## src/rtl/ula_result_fifo.sv

```systemverilog
// Four-entry FIFO buffering ULA results {carry, zero, result} for a downstream consumer.
// Optional write-drop counter is enabled by defining ULA_FIFO_DROP_CNT_EN.
module ula_result_fifo (
    input  logic       clk,
    input  logic       R,
    input  logic [6:0] O_in,
    input  logic       carry_in,
    input  logic       zero_in,
    input  logic       we,
    input  logic       rd_ready,
    output logic       rd_valid,
    output logic [6:0] rd_data,
    output logic       rd_carry,
    output logic       rd_zero,
    output logic [2:0] count,
    output logic       full
`ifdef ULA_FIFO_DROP_CNT_EN
    ,
    output logic [3:0] drop_cnt
`endif
);

    logic [8:0] mem [4];
    logic [1:0] wr_ptr;
    logic [1:0] rd_ptr;
    logic       pop;
    logic       push;

    assign rd_valid = (count != 3'd0);
    assign full     = (count == 3'd4);
    assign pop      = rd_valid & rd_ready;
    // A pop in the same cycle frees the head slot, so a full FIFO still accepts the write.
    assign push     = we & (~full | pop);

    assign {rd_carry, rd_zero, rd_data} = mem[rd_ptr];

    always_ff @(posedge clk) begin
        if (!R) begin
            wr_ptr <= 2'd0;
            rd_ptr <= 2'd0;
            count  <= 3'd0;
        end else begin
            if (push) wr_ptr <= wr_ptr + 2'd1;
            if (pop)  rd_ptr <= rd_ptr + 2'd1;
            case ({push, pop})
                2'b10:   count <= count + 3'd1;
                2'b01:   count <= count - 3'd1;
                default: count <= count;
            endcase
        end
    end

    // Storage is never cleared; writes are suppressed while reset is asserted.
    always_ff @(posedge clk) begin
        if (R && push) mem[wr_ptr] <= {carry_in, zero_in, O_in};
    end

`ifdef ULA_FIFO_DROP_CNT_EN
    logic drop;

    assign drop = we & full & ~pop;

    always_ff @(posedge clk) begin
        if (!R)
            drop_cnt <= 4'd0;
        else if (drop && drop_cnt != 4'hF)
            drop_cnt <= drop_cnt + 4'd1;
    end
`endif

endmodule

```

## config.mk

```make
export PLATFORM = asap7
export DESIGN_NAME = ula_result_fifo
export DESIGN_NICKNAME = d
export VERILOG_FILES = /design/src/rtl/ula_result_fifo.sv
export SDC_FILE = /design/constraint.sdc
export NUM_CORES = 1
export LEC_CHECK = 0
export BUFFER_PORTS_ARGS = -buffer_cell BUFx2_ASAP7_75t_R
export CAP_MARGIN = 0
export CORE_UTILIZATION = 40
export CORNER = TC
export DETAILED_ROUTE_END_ITERATION = 10
export PLACE_DENSITY = 0.68
export SLEW_MARGIN = 30
export SYNTH_ARGS = -nofsm -noshare
export SYNTH_HDL_FRONTEND = slang
export SYNTH_SLANG_ARGS = --single-unit
```

## constraint.sdc

```tcl
# times in ps, capacitances in fF
create_clock -name clk -period 771 [get_ports clk]
set_clock_uncertainty 15 [all_clocks]
set_input_delay 154.2 -clock clk [delete_from_list [all_inputs] [get_ports clk]]
set_output_delay 154.2 -clock clk [all_outputs]
set_load 2 [all_outputs]
```

## asap7_excerpts/config.mk

```make
# Excerpt of asap7/config.mk
# A value set with ?= is a default, which the design's own settings replace.
export DONT_USE_CELLS          = *x1p*_ASAP7* *xp*_ASAP7*
export DONT_USE_CELLS          += SDF* ICG*
export IO_PLACER_H             ?= M4
export IO_PLACER_V             ?= M5
export MIN_ROUTING_LAYER       ?= M2
export MIN_CLK_ROUTING_LAYER   ?= M4
export MAX_ROUTING_LAYER       ?= M7
```

## asap7_excerpts/tech.lef

```lef
# Excerpt of asap7/lef/asap7_tech_1x_201209.lef
LAYER M2
  TYPE ROUTING ;
  DIRECTION HORIZONTAL ;
  WIDTH 0.018 ;
  PITCH 0.045 0.036 ;
END M2
LAYER M3
  TYPE ROUTING ;
  DIRECTION VERTICAL ;
  PITCH 0.036 ;
  WIDTH 0.018 ;
END M3
LAYER M4
  TYPE ROUTING ;
  DIRECTION HORIZONTAL ;
  PITCH 0.048 ;
  WIDTH 0.024 ;
END M4
LAYER M5
  TYPE ROUTING ;
  DIRECTION VERTICAL ;
  PITCH 0.048 ;
  WIDTH 0.024 ;
END M5
LAYER M6
  TYPE ROUTING ;
  DIRECTION HORIZONTAL ;
  PITCH 0.064 ;
  WIDTH 0.032 ;
END M6
LAYER M7
  TYPE ROUTING ;
  DIRECTION VERTICAL ;
  PITCH 0.064 ;
  WIDTH 0.032 ;
  TYPE ROUTING ;
  DIRECTION VERTICAL ;
END M7
# Excerpt of asap7/lef/asap7sc7p5t_28_R_1x_220121a.lef
SITE asap7sc7p5t
  CLASS CORE ;
  SIZE 0.054 BY 0.270 ;
END asap7sc7p5t
```

## asap7_excerpts/setRC.tcl

```tcl
# Excerpt of asap7/setRC.tcl
# Resistance in kohm and capacitance in fF, per um of wire. Final timing uses extracted values instead.
set_layer_rc -layer M2 -resistance 4.62311E-02 -capacitance 1.84542E-01
set_layer_rc -layer M3 -resistance 3.63251E-02 -capacitance 1.53955E-01
set_layer_rc -layer M4 -resistance 2.03083E-02 -capacitance 1.89434E-01
set_layer_rc -layer M5 -resistance 1.93005E-02 -capacitance 1.71593E-01
set_layer_rc -layer M6 -resistance 1.18619E-02 -capacitance 1.76146E-01
set_layer_rc -layer M7 -resistance 1.25311E-02 -capacitance 1.47030E-01
set_wire_rc -signal -resistance 3.23151E-02 -capacitance 1.73323E-01
set_wire_rc -clock -resistance 5.13971E-02 -capacitance 1.44549E-01
```

## asap7_excerpts/cells.lib

```liberty
/* Excerpt of the cell library that the flow read, with its values unchanged. Cells: for some kinds
   of gate, the type with the most total area after synthesis of the first run. It also covers part
   of the worst setup path after layout of the first run. Some of that path's arcs have their delay
   table, with only the index points near the path's slews and loads. Of an arc's conditions, only
   those that set its delay on the path are kept. Further tables are examples, with their first few
   index points only. All files have the units and conditions of the first. Everything else is left
   out. */
/* asap7/lib/NLDM/asap7sc7p5t_AO_RVT_TT_nldm_211120.lib.gz */
library (asap7sc7p5t_AO_RVT_TT_nldm_211120) {
  delay_model : table_lookup;
  capacitive_load_unit (1,ff);
  leakage_power_unit : "1pW";
  time_unit : "1ps";
  voltage_unit : "1V";
  nom_temperature : 25;
  nom_voltage : 0.7;
  operating_conditions (PVT_0P7V_25C) {
    process : 1;
    temperature : 25;
    voltage : 0.7;
  }
  cell (AO21x2_ASAP7_75t_R) {
    area : 0.10206;
    leakage_power () {
      value : 173.034;
    }
    pin (Y) {
      direction : output;
      function : "(A1 * A2) + (B)";
    }
    pin (A1) {
      direction : input;
      capacitance : 0.556339;
    }
    pin (A2) {
      direction : input;
      capacitance : 0.5718;
    }
    pin (B) {
      direction : input;
      capacitance : 0.572446;
    }
  }
}
/* asap7/lib/NLDM/asap7sc7p5t_INVBUF_RVT_TT_nldm_220122.lib.gz */
library (asap7sc7p5t_INVBUF_RVT_TT_nldm_211120) {
  lu_table_template (delay_template_7x7_x1) {
    variable_1 : input_net_transition;
    variable_2 : total_output_net_capacitance;
  }
  cell (BUFx2_ASAP7_75t_R) {
    area : 0.0729;
    pin (Y) {
      direction : output;
      function : "A";
      timing () {
        related_pin : "A";
        timing_sense : positive_unate;
        timing_type : combinational;
        cell_fall (delay_template_7x7_x1) {
          index_1 ("10, 20");
          index_2 ("1.44, 2.88");
          values ( \
            "20.1543, 23.2247", \
            "23.8343, 26.8191" \
          );
        }
      }
    }
    pin (A) {
      direction : input;
      capacitance : 0.534279;
    }
  }
  cell (INVx1_ASAP7_75t_R) {
    area : 0.04374;
    pin (Y) {
      direction : output;
      function : "!A";
      timing () {
        related_pin : "A";
        timing_sense : negative_unate;
        timing_type : combinational;
        cell_fall (delay_template_7x7_x1) {
          index_1 ("40, 80, 160, 320");
          index_2 ("2.88, 5.76, 11.52, 23.04");
          values ( \
            "24.5832, 35.049, 53.655, 90.7296", \
            "33.1966, 47.1425, 68.0362, 105.158", \
            "44.3655, 63.7283, 92.1292, 134.491", \
            "58.5851, 85.3283, 124.678, 182.428" \
          );
        }
      }
    }
    pin (A) {
      direction : input;
      capacitance : 0.619928;
    }
  }
}
/* asap7/lib/NLDM/asap7sc7p5t_OA_RVT_TT_nldm_211120.lib.gz */
library (asap7sc7p5t_OA_RVT_TT_nldm_211120) {
  lu_table_template (delay_template_7x7_x1) {
    variable_1 : input_net_transition;
    variable_2 : total_output_net_capacitance;
  }
  cell (OA211x2_ASAP7_75t_R) {
    area : 0.11664;
    pin (Y) {
      direction : output;
      function : "(A1 * B * C) + (A2 * B * C)";
      timing () {
        related_pin : "C";
        timing_sense : positive_unate;
        timing_type : combinational;
        when : "(A1 * A2 * B)";
        cell_fall (delay_template_7x7_x1) {
          index_1 ("40, 80");
          index_2 ("1.44, 2.88");
          values ( \
            "49.774, 53.8421", \
            "64.0913, 68.2256" \
          );
        }
      }
    }
    pin (A1) {
      direction : input;
      capacitance : 0.488092;
    }
    pin (A2) {
      direction : input;
      capacitance : 0.516908;
    }
    pin (B) {
      direction : input;
      capacitance : 0.393812;
    }
    pin (C) {
      direction : input;
      capacitance : 0.404454;
    }
  }
}
/* asap7/lib/NLDM/asap7sc7p5t_SEQ_RVT_TT_nldm_220123.lib */
library (asap7sc7p5t_SEQ_RVT_TT_nldm_220123) {
  lu_table_template (delay_template_7x7) {
    variable_1 : input_net_transition;
    variable_2 : total_output_net_capacitance;
  }
  power_lut_template (passive_power_template_7x1) {
    variable_1 : input_transition_time;
  }
  cell (DFFHQNx1_ASAP7_75t_R) {
    area : 0.2916;
    leakage_power () {
      value : 229.737;
    }
    pin (QN) {
      direction : output;
      function : "IQN";
      timing () {
        related_pin : "CLK";
        timing_sense : non_unate;
        timing_type : rising_edge;
        cell_rise (delay_template_7x7) {
          index_1 ("10, 20, 40, 80");
          index_2 ("2.88, 5.76, 11.52");
          values ( \
            "61.4278, 74.7336, 98.3684", \
            "64.6866, 77.9935, 101.628", \
            "70.0953, 83.3979, 107.046", \
            "77.5282, 90.8352, 114.478" \
          );
        }
      }
    }
    pin (CLK) {
      direction : input;
      capacitance : 0.474736;
      internal_power () {
        when : "(!D * !QN)";
        fall_power (passive_power_template_7x1) {
          index_1 ("5, 10");
          values ( \
            "0.573837, 0.570405" \
          );
        }
      }
    }
    pin (D) {
      direction : input;
      capacitance : 0.558822;
    }
    ff (IQN,IQNN) {
      clocked_on : "CLK";
      next_state : "!D";
    }
  }
}
/* asap7/lib/NLDM/asap7sc7p5t_SIMPLE_RVT_TT_nldm_211120.lib.gz */
library (asap7sc7p5t_SIMPLE_RVT_TT_nldm_211120) {
  power_lut_template (power_template_7x7_x1) {
    variable_1 : input_transition_time;
    variable_2 : total_output_net_capacitance;
  }
  cell (AND4x1_ASAP7_75t_R) {
    area : 0.10206;
    leakage_power () {
      value : 92.1278;
    }
    pin (Y) {
      direction : output;
      function : "(A * B * C * D)";
      internal_power () {
        related_pin : "D";
        rise_power (power_template_7x7_x1) {
          index_1 ("5, 10");
          index_2 ("0.72, 1.44");
          values ( \
            "0.0956356, 0.0990217", \
            "0.0926141, 0.0959057" \
          );
        }
      }
    }
    pin (A) {
      direction : input;
      capacitance : 0.59462;
    }
    pin (B) {
      direction : input;
      capacitance : 0.552521;
    }
    pin (C) {
      direction : input;
      capacitance : 0.549304;
    }
    pin (D) {
      direction : input;
      capacitance : 0.567779;
    }
  }
}
```

Cells and area after synthesis of the first run, for the excerpt's cell types
{"cell": "DFFHQNx1", "count": 45, "total_area_um2": 13.122}
{"cell": "AND4x1", "count": 38, "total_area_um2": 3.878}
{"cell": "AO21x2", "count": 36, "total_area_um2": 3.674}
{"cell": "INVx1", "count": 43, "total_area_um2": 1.881}
{"cell": "OA211x2", "count": 10, "total_area_um2": 1.166}
{"cell": "BUFx2", "count": 11, "total_area_um2": 0.802}
{"cell": "other types (22)", "count": 96, "total_area_um2": 11.008}
{"cell": "all cells", "count": 279, "total_area_um2": 35.531}

Cell delays on the worst setup path of the routed design of the first run
Loads are pin plus wire capacitance. Wire resistance can move a delay away from a plain table lookup.
{"block": "layout_launch", "path_kind": "register to output", "launch_clk_at_ps": 54.4}
{"cell": "DFFHQNx1", "pins": "CLK -> QN", "edges": "rise -> rise", "input_wire_delay_ps": 0.0, "input_slew_ps": 39.4, "fanout": 10, "output_load_fF": 8.51, "cell_delay_ps": 93.5, "t_out_ps": 147.9}
{"cell": "INVx1", "pins": "A -> Y", "edges": "rise -> fall", "input_wire_delay_ps": 2.3, "input_slew_ps": 88.2, "fanout": 9, "output_load_fF": 6.09, "cell_delay_ps": 49.8, "t_out_ps": 200.0}
{"cell": "OA211x2", "pins": "C -> Y", "edges": "fall -> fall", "input_wire_delay_ps": 0.5, "input_slew_ps": 60.3, "fanout": 1, "output_load_fF": 0.63, "cell_delay_ps": 54.7, "t_out_ps": 255.2}
{"cell": "AO21x1", "pins": "B -> Y", "edges": "fall -> fall", "input_wire_delay_ps": 0.0, "input_slew_ps": 13.6, "fanout": 1, "output_load_fF": 0.90, "cell_delay_ps": 23.7, "t_out_ps": 278.9}
{"cell": "BUFx2", "pins": "A -> Y", "edges": "fall -> fall", "input_wire_delay_ps": 0.2, "input_slew_ps": 12.6, "fanout": 1, "output_load_fF": 2.15, "cell_delay_ps": 22.5, "t_out_ps": 301.6}
{"block": "layout_path_end", "arrival_ps": 301.8, "required_time_ps": 601.8, "slack_ps": 300.0}

==> metrics.yaml, run 1 <==
synthesis:
  syn-num-nets: 292
  post-synth-top-area-fraction: 0.369
  syn_area_um2: 35.5
  synth_top_cells_by_area: "DFFHQNx1, AND4x1, AO21x2"
  synth_top_area_cell: "DFFHQNx1"
  synth_cells: 279
  ys_ff_latch: 45
  syn_avg_cell_area_um2: 0.127
  synth_cell_type_count: 28
  ys_warn_count: 1
  ys_seq_area_frac: 0.369
placement:
  io_buffers: 26
  dpl.hpwl_um: 447
  gp_congestion: 0.528
  dpl.cell_count: 352
  pre_cts_slack_ps: 309
cts:
  clkSinkCount: 45
  cts_tree: "done"
  numCtsBuffers: 5
  cts_setup_buffers: 0
  ctsHoldBuffers: 0
  worstSkewPairLatency_ps: 55
  ctsResizeCount: 0
  htree_levels: 2
  root_buffer: "BUFx2"
  clockBufferDepth: 2
  clk_pin_slew_ps: 39
floorplanning:
  coreArea_um2: 86.3
  start_util: 0.412
  die_w_um: 11.4
  dieHeight_um: 11.4
  num_io_pins: 27
  num_rows: 34
  die_area_um2: 131
timing:
  fin_crit_ps: 471
  setup_tns_ps: 0
  rsz0062_at_grt: "false"
  drv_slew: 0
  max_clock_freq_mhz: 2120
  setup_slack_ps: 300
  setup_violations: 0
  finalCritPeriodShare: 0.611
  hold_violations: 0
  worst_slew_pin_slew_ps: 177
  slew_headroom: 0.446
hold_path:
  min-delay-start: "mem[0][6]"
  min_path_type: "reg -> reg"
  holdPathStages: 2
  whs_endpoint: "mem[0][6]"
drt:
  first_pass_iters: 4
  maxUsedRoutingLayer: "M5"
  avgRoutedWirePerCell_um: 1.81
  ant_nets: 0
  drtIter0Drc: 91
  wl_m4_um: 36
  wirelength_um: 651
  vias: 2348
  vias_per_cell: 6.54
  drt-m2-wl_um: 285
  drc: 0
  m3_wirelength_um: 315
global_route:
  first_global_vias: 2228
  grt_pass1_wl_um: 1050
  overflow: 0
  grt_max_degree: 40
  grtUsageTotal: 0.0616
power:
  p_leak_nw: 31.2
  powerDensity_nw_per_um2: 5090
  peakVddDrop_v: 0.00124
  power.total_w: 0.000189
critical_path:
  crit_slowest_cell: "DFFHQNx1"
  crit_arrival_ps: 302
  slowest_delay_ps: 93
  criticalPathCategory: "reg -> out"
  cp_cell_sequence: "INVx1, OA211x2, AO21x1, BUFx2"
  path_max_fanout: 10
  critPathLaunchType: "flop"
  r2r_slack_ps: 390
  crit_required_ps: 602
  crit_path_end_kind: "primary output"
  r2r-start: "count[0]"
  rr_worst_depth: 5
  reg2reg_to: "mem[0][5]"
final_layout:
  layout.nets: 304
  fillers: 480
  final_core_util: 0.431
  antenna_cells: 0
  fin_cells: 359
  area_delta_synth_final_pct: 4.68
  drive_above_1_share: 0.347
outcome:
  run_status: "finished clean"
job:
  cap_violations: 0
## metrics by stage
step	instance area, µm²	hold WS [ps]
after floorplan	35.5	51.7
after global placement	36.6	52.8
after detailed placement	36.6	53.0
after CTS	37.2	51.5
after global routing	37.2	53.9
final	37.2	51.6
## cell usage after synthesis (all sizes together)
cell    count
AND2        8
AND3        7
AND4       38
AND5        1
AO21       57
AO31        1
AOI21       1
BUF        23
DFFHQN     45
INV        45
NAND2      14
NAND3       6
NOR2        9
OA21        1
OA211      10
OR2         1
OR3         8
OR4         2
XNOR2       2
## kinds of logic after synthesis
family / after synthesis / share of synthesized area
AO/OA/AOI/OAI: 70 / 0.201
XOR/XNOR: 2 / 0.00903
buffers and inverters: 68 / 0.143
flip-flops: 45 / 0.369
AND/OR/NAND/NOR: 94 / 0.278
## layout by cell type, fill, tap and decap left out, drive strengths merged, types with 7 or more instances in the layout
cell,n
AO21,57
INV,46
DFFHQN,45
AND4,38
BUF,34
NAND2,14
OA211,10
NOR2,9
OR3,8
AND2,8
AND3,7
## layout make-up
type	count	area [µm²]	share of cell area
Clock buffer	6	0.569	0.0153
Clock inverter	1	0.0729	0.00196
Inverter	45	2.06	0.0553
Multi-Input combinational cell	166	17.3	0.466
Sequential cell	45	13.1	0.353
Tap cell	68	1.98	0.0533
Timing Repair Buffer	28	2.07	0.0557
## how the worst max path moves through the flow
stage | depth (start not counted) | end
finish | 4 | rd_zero
global route | 4 | rd_data[1]
detailed placement | 5 | mem[0][7]
CTS | 4 | rd_zero
floorplan | 5 | rd_data[0]
global placement | 5 | mem[0][8]
## registers in the layout, summed over array words and instances (netlist names), named ones only
name    flops
rd_ptr      2
count       3
mem        36
wr_ptr      2
## metal layers
| metal | GRT usage | vias up |
|---|---|---|
| M7 | 0 | - |
| M6 | 0 | 0 |
| M5 | 0.0152 | 0 |
| M4 | 0.0210 | 17 |
| M3 | 0.124 | 78 |
| M2 | 0.139 | 1279 |
| M1 | - | 974 |
## worst max-delay path, delay by kind of cell (launching register included)
family / cells / cell delay, ps
flops: 1 / 93
compound gates: 2 / 78
buf+inv: 2 / 72
## report_power, final
part | switching, W | leakage (nW) | internal, W | total (W)
logic | 0.0000239 | 20.3 | 0.0000295 | 0.0000534
registers | 0.00000888 | 10.2 | 0.0000926 | 0.000101
clock network | 0.0000219 | 0.725 | 0.0000126 | 0.0000346
total | 0.0000547 | 31.2 | 0.000135 | 0.000189
(Power assumes the default switching activity.)
==> run 2: changes to the inputs <==
--- a/config.mk
+++ b/config.mk
@@ -5,6 +5,7 @@
 export SDC_FILE = /design/constraint.sdc
 export NUM_CORES = 1
 export LEC_CHECK = 0
+export ABC_AREA = 1
 export BUFFER_PORTS_ARGS = -buffer_cell BUFx2_ASAP7_75t_R
 export CAP_MARGIN = 0
 export CORE_UTILIZATION = 40
==> constraint.sdc (replaced) <==
# times in ps, capacitances in fF
create_clock -name clk -period 460 [get_ports clk]
set_clock_uncertainty 15 [all_clocks]
set_input_delay 92 -clock clk [delete_from_list [all_inputs] [get_ports clk]]
set_output_delay 92 -clock clk [all_outputs]
set_load 2 [all_outputs]
==> metrics.yaml, run 2 <==
drt:
  drc: 0  # unchanged
  wirelength_um: 458  # -30%
  wl_m4_um: 23  # -36%
  m3_wirelength_um: 226  # -28%
  ant_nets: 0  # unchanged
  drt-m2-wl_um: 187  # -34%
  vias_per_cell: 5.95  # -9.1%
  vias: 1879  # -20%
  first_pass_iters: 3  # -1
  avgRoutedWirePerCell_um: 1.45  # -20%
  drtIter0Drc: 24  # -74%
cts:
  worstSkewPairLatency_ps: 56  # about the same
  clk_pin_slew_ps: 41  # +2 ps
  root_buffer: "BUFx2"
  ctsHoldBuffers: 0  # unchanged
  clkSinkCount: 45  # unchanged
  clockBufferDepth: 2  # unchanged
  ctsResizeCount: 0  # unchanged
  numCtsBuffers: 5  # unchanged
  cts_setup_buffers: 0  # unchanged
  cts_tree: "done"
  htree_levels: 2  # unchanged
synthesis:
  synth_top_cells_by_area: "DFFHQNx1, AOI21x1, NOR2x1"
  ys_warn_count: 1  # unchanged
  syn_avg_cell_area_um2: 0.138  # +8.0%
  synth_cell_type_count: 20  # -29%
  ys_top_cells_by_count: "DFFHQNx1, NOR2x1, AOI21x1"
  ys_seq_area_frac: 0.420  # +0.0509
  synth_cells: 227  # -19%
  synth_top_area_cell: "DFFHQNx1"
  syn-num-nets: 240  # -18%
  ys_ff_latch: 45  # unchanged
  post-synth-top-area-fraction: 0.420  # +0.0509
  syn_area_um2: 31.2  # -12%
  synth.most_common_cell: "DFFHQNx1"
  synth_ff_type: "DFFHQNx1"
  postSynth.asyncResetShare: 0  # unchanged
final_layout:
  layout.nets: 264  # -13%
  design_area_um2: 34.3  # -7.9%
  antenna_cells: 0  # unchanged
  drive_above_1_share: 0.218  # -0.129
  final_core_util: 0.451  # +0.0193
  top_regs: "mem: 36 flops, count: 3 flops"
  fin_cells: 316  # -12%
  most-common-layout-cells: "DFFHQNx1, NOR2x1, AOI21x1, AO21x1, BUFx2"
  fillers: 401  # -16%
  largest_reg_flops: 36  # unchanged
  mostFrequentLayoutCell: "DFFHQNx1"
  area_delta_synth_final_pct: 9.71
  top_register: "mem"
timing:
  hold_violations: 0  # unchanged
  setup_violations: 0  # unchanged
  drv_slew: 0  # unchanged
  slew_headroom: 0.620  # +0.174
  max_clock_freq_mhz: 2410
  rsz0062_at_grt: "false"
  setup_tns_ps: 0  # unchanged
  fin_crit_ps: 415
  worst_slew_pin_slew_ps: 122  # -55.6 ps
  finalCritPeriodShare: 0.901
job:
  cap_violations: 0  # unchanged
global_route:
  grt_max_degree: 20  # -50%
  first_global_vias: 1850  # -17%
  overflow: 0  # unchanged
  grt_pass1_wl_um: 789  # -25%
  grtUsageTotal: 0.0508  # -0.0108
placement:
  dpl.cell_count: 308  # -13%
  dpl.hpwl_um: 336  # -25%
  gp_congestion: 0.509  # -3.5%
  dpl-instance-area_um2: 33.5  # -8.2%
  io_buffers: 26  # unchanged
floorplanning:
  dieHeight_um: 10.8  # -5.1%
  die_w_um: 10.8  # -5.1%
  num_io_pins: 27  # unchanged
  start_util: 0.411  # -0.00127
  die_area_um2: 117  # -10%
  coreArea_um2: 76.0  # -12%
  num_rows: 32  # -5.9%
critical_path:
  crit_required_ps: 353  # -249 ps
  path_max_fanout: 19  # +9
  crit_path_end_kind: "primary output"
  crit_arrival_ps: 308  # +6 ps
  criticalPathCategory: "reg -> out"
  critPathLaunchType: "flop"
outcome:
  run_status: "finished clean"
power:
  p_leak_nw: 27.5  # -12%
  powerDensity_nw_per_um2: 9960  # +96%
  peakVddDrop_v: 0.00237  # +92%
hold_path:
  min_path_type: "reg -> reg"
## run 2: layout make-up
class / count / area, µm² / share of cell area
sequential: 45 / 13.1 / 0.383
clock inverter: 2 / 0.146 / 0.00426
timing repair buffer: 27 / 1.98 / 0.0579
inverter: 13 / 0.569 / 0.0166
tap: 64 / 1.87 / 0.0545
clock buffer: 6 / 0.569 / 0.0166
multi-input combinational: 159 / 16.0 / 0.467
## run 2: stage by stage
| stage | hold slack [ps] | setup WS, ps | power [W] |
|---|---|---|---|
| 2_1_floorplan | 35.5 | 149 | 0.000267 |
| 3_3_place_gp | 36.8 | 114 | 0.000287 |
| 3_5_place_dp | 37.5 | 113 | 0.000289 |
| 4_1_cts | 35.7 | 42.6 | 0.000345 |
| 5_1_grt | 35.9 | 28.4 | 0.000354 |
| 6_report | 35.1 | 45.4 | 0.000341 |
## run 2: logic make-up (layout without fill, tap and decap cells)
logic type | after synthesis | count (layout) | share of synthesized area
simple gates | 73 | 73 | 0.226
xor+xnor | 1 | 1 | 0.00514
buf+inv | 23 | 48 | 0.0672
compound gates | 85 | 85 | 0.282
flops | 45 | 45 | 0.420
## run 2: critical path, stage by stage, from the launching register on
cell and delay (ps):
DFFHQNx1 57, BUFx3 36, INVx1 60, AO21x1 39, AO21x1 24, NAND2x1 13
BUFx2 23
## run 2: routing by layer
layer,track usage,vias up,share of wire
M7,0,-,0
M5,0.0215,0,0.044
M2,0.108,1011,0.41
M1,-,795,-
M3,0.100,54,0.49
M6,0,0,0
M4,0.0184,19,0.050
## run 2: worst paths after layout
check,cells after the start,end,startpoint,slack [ps]
worst min-delay path,1,mem[3][7],mem[3][7],35
worst min register to register,1,mem[3][7],mem[3][7],35
worst max-delay path,6,rd_data[2],flop,45
worst max register to register,7,mem[1][4],count[0],161
## run 2: where the power goes
part	internal (W)	switching [W]	total [W]	leakage, nW
clock	0.0000221	0.0000382	0.0000602	0.801
combinational	0.0000464	0.0000502	0.0000966	16.6
sequential	0.000162	0.0000225	0.000184	10.1
total	0.000230	0.000111	0.000341	27.5
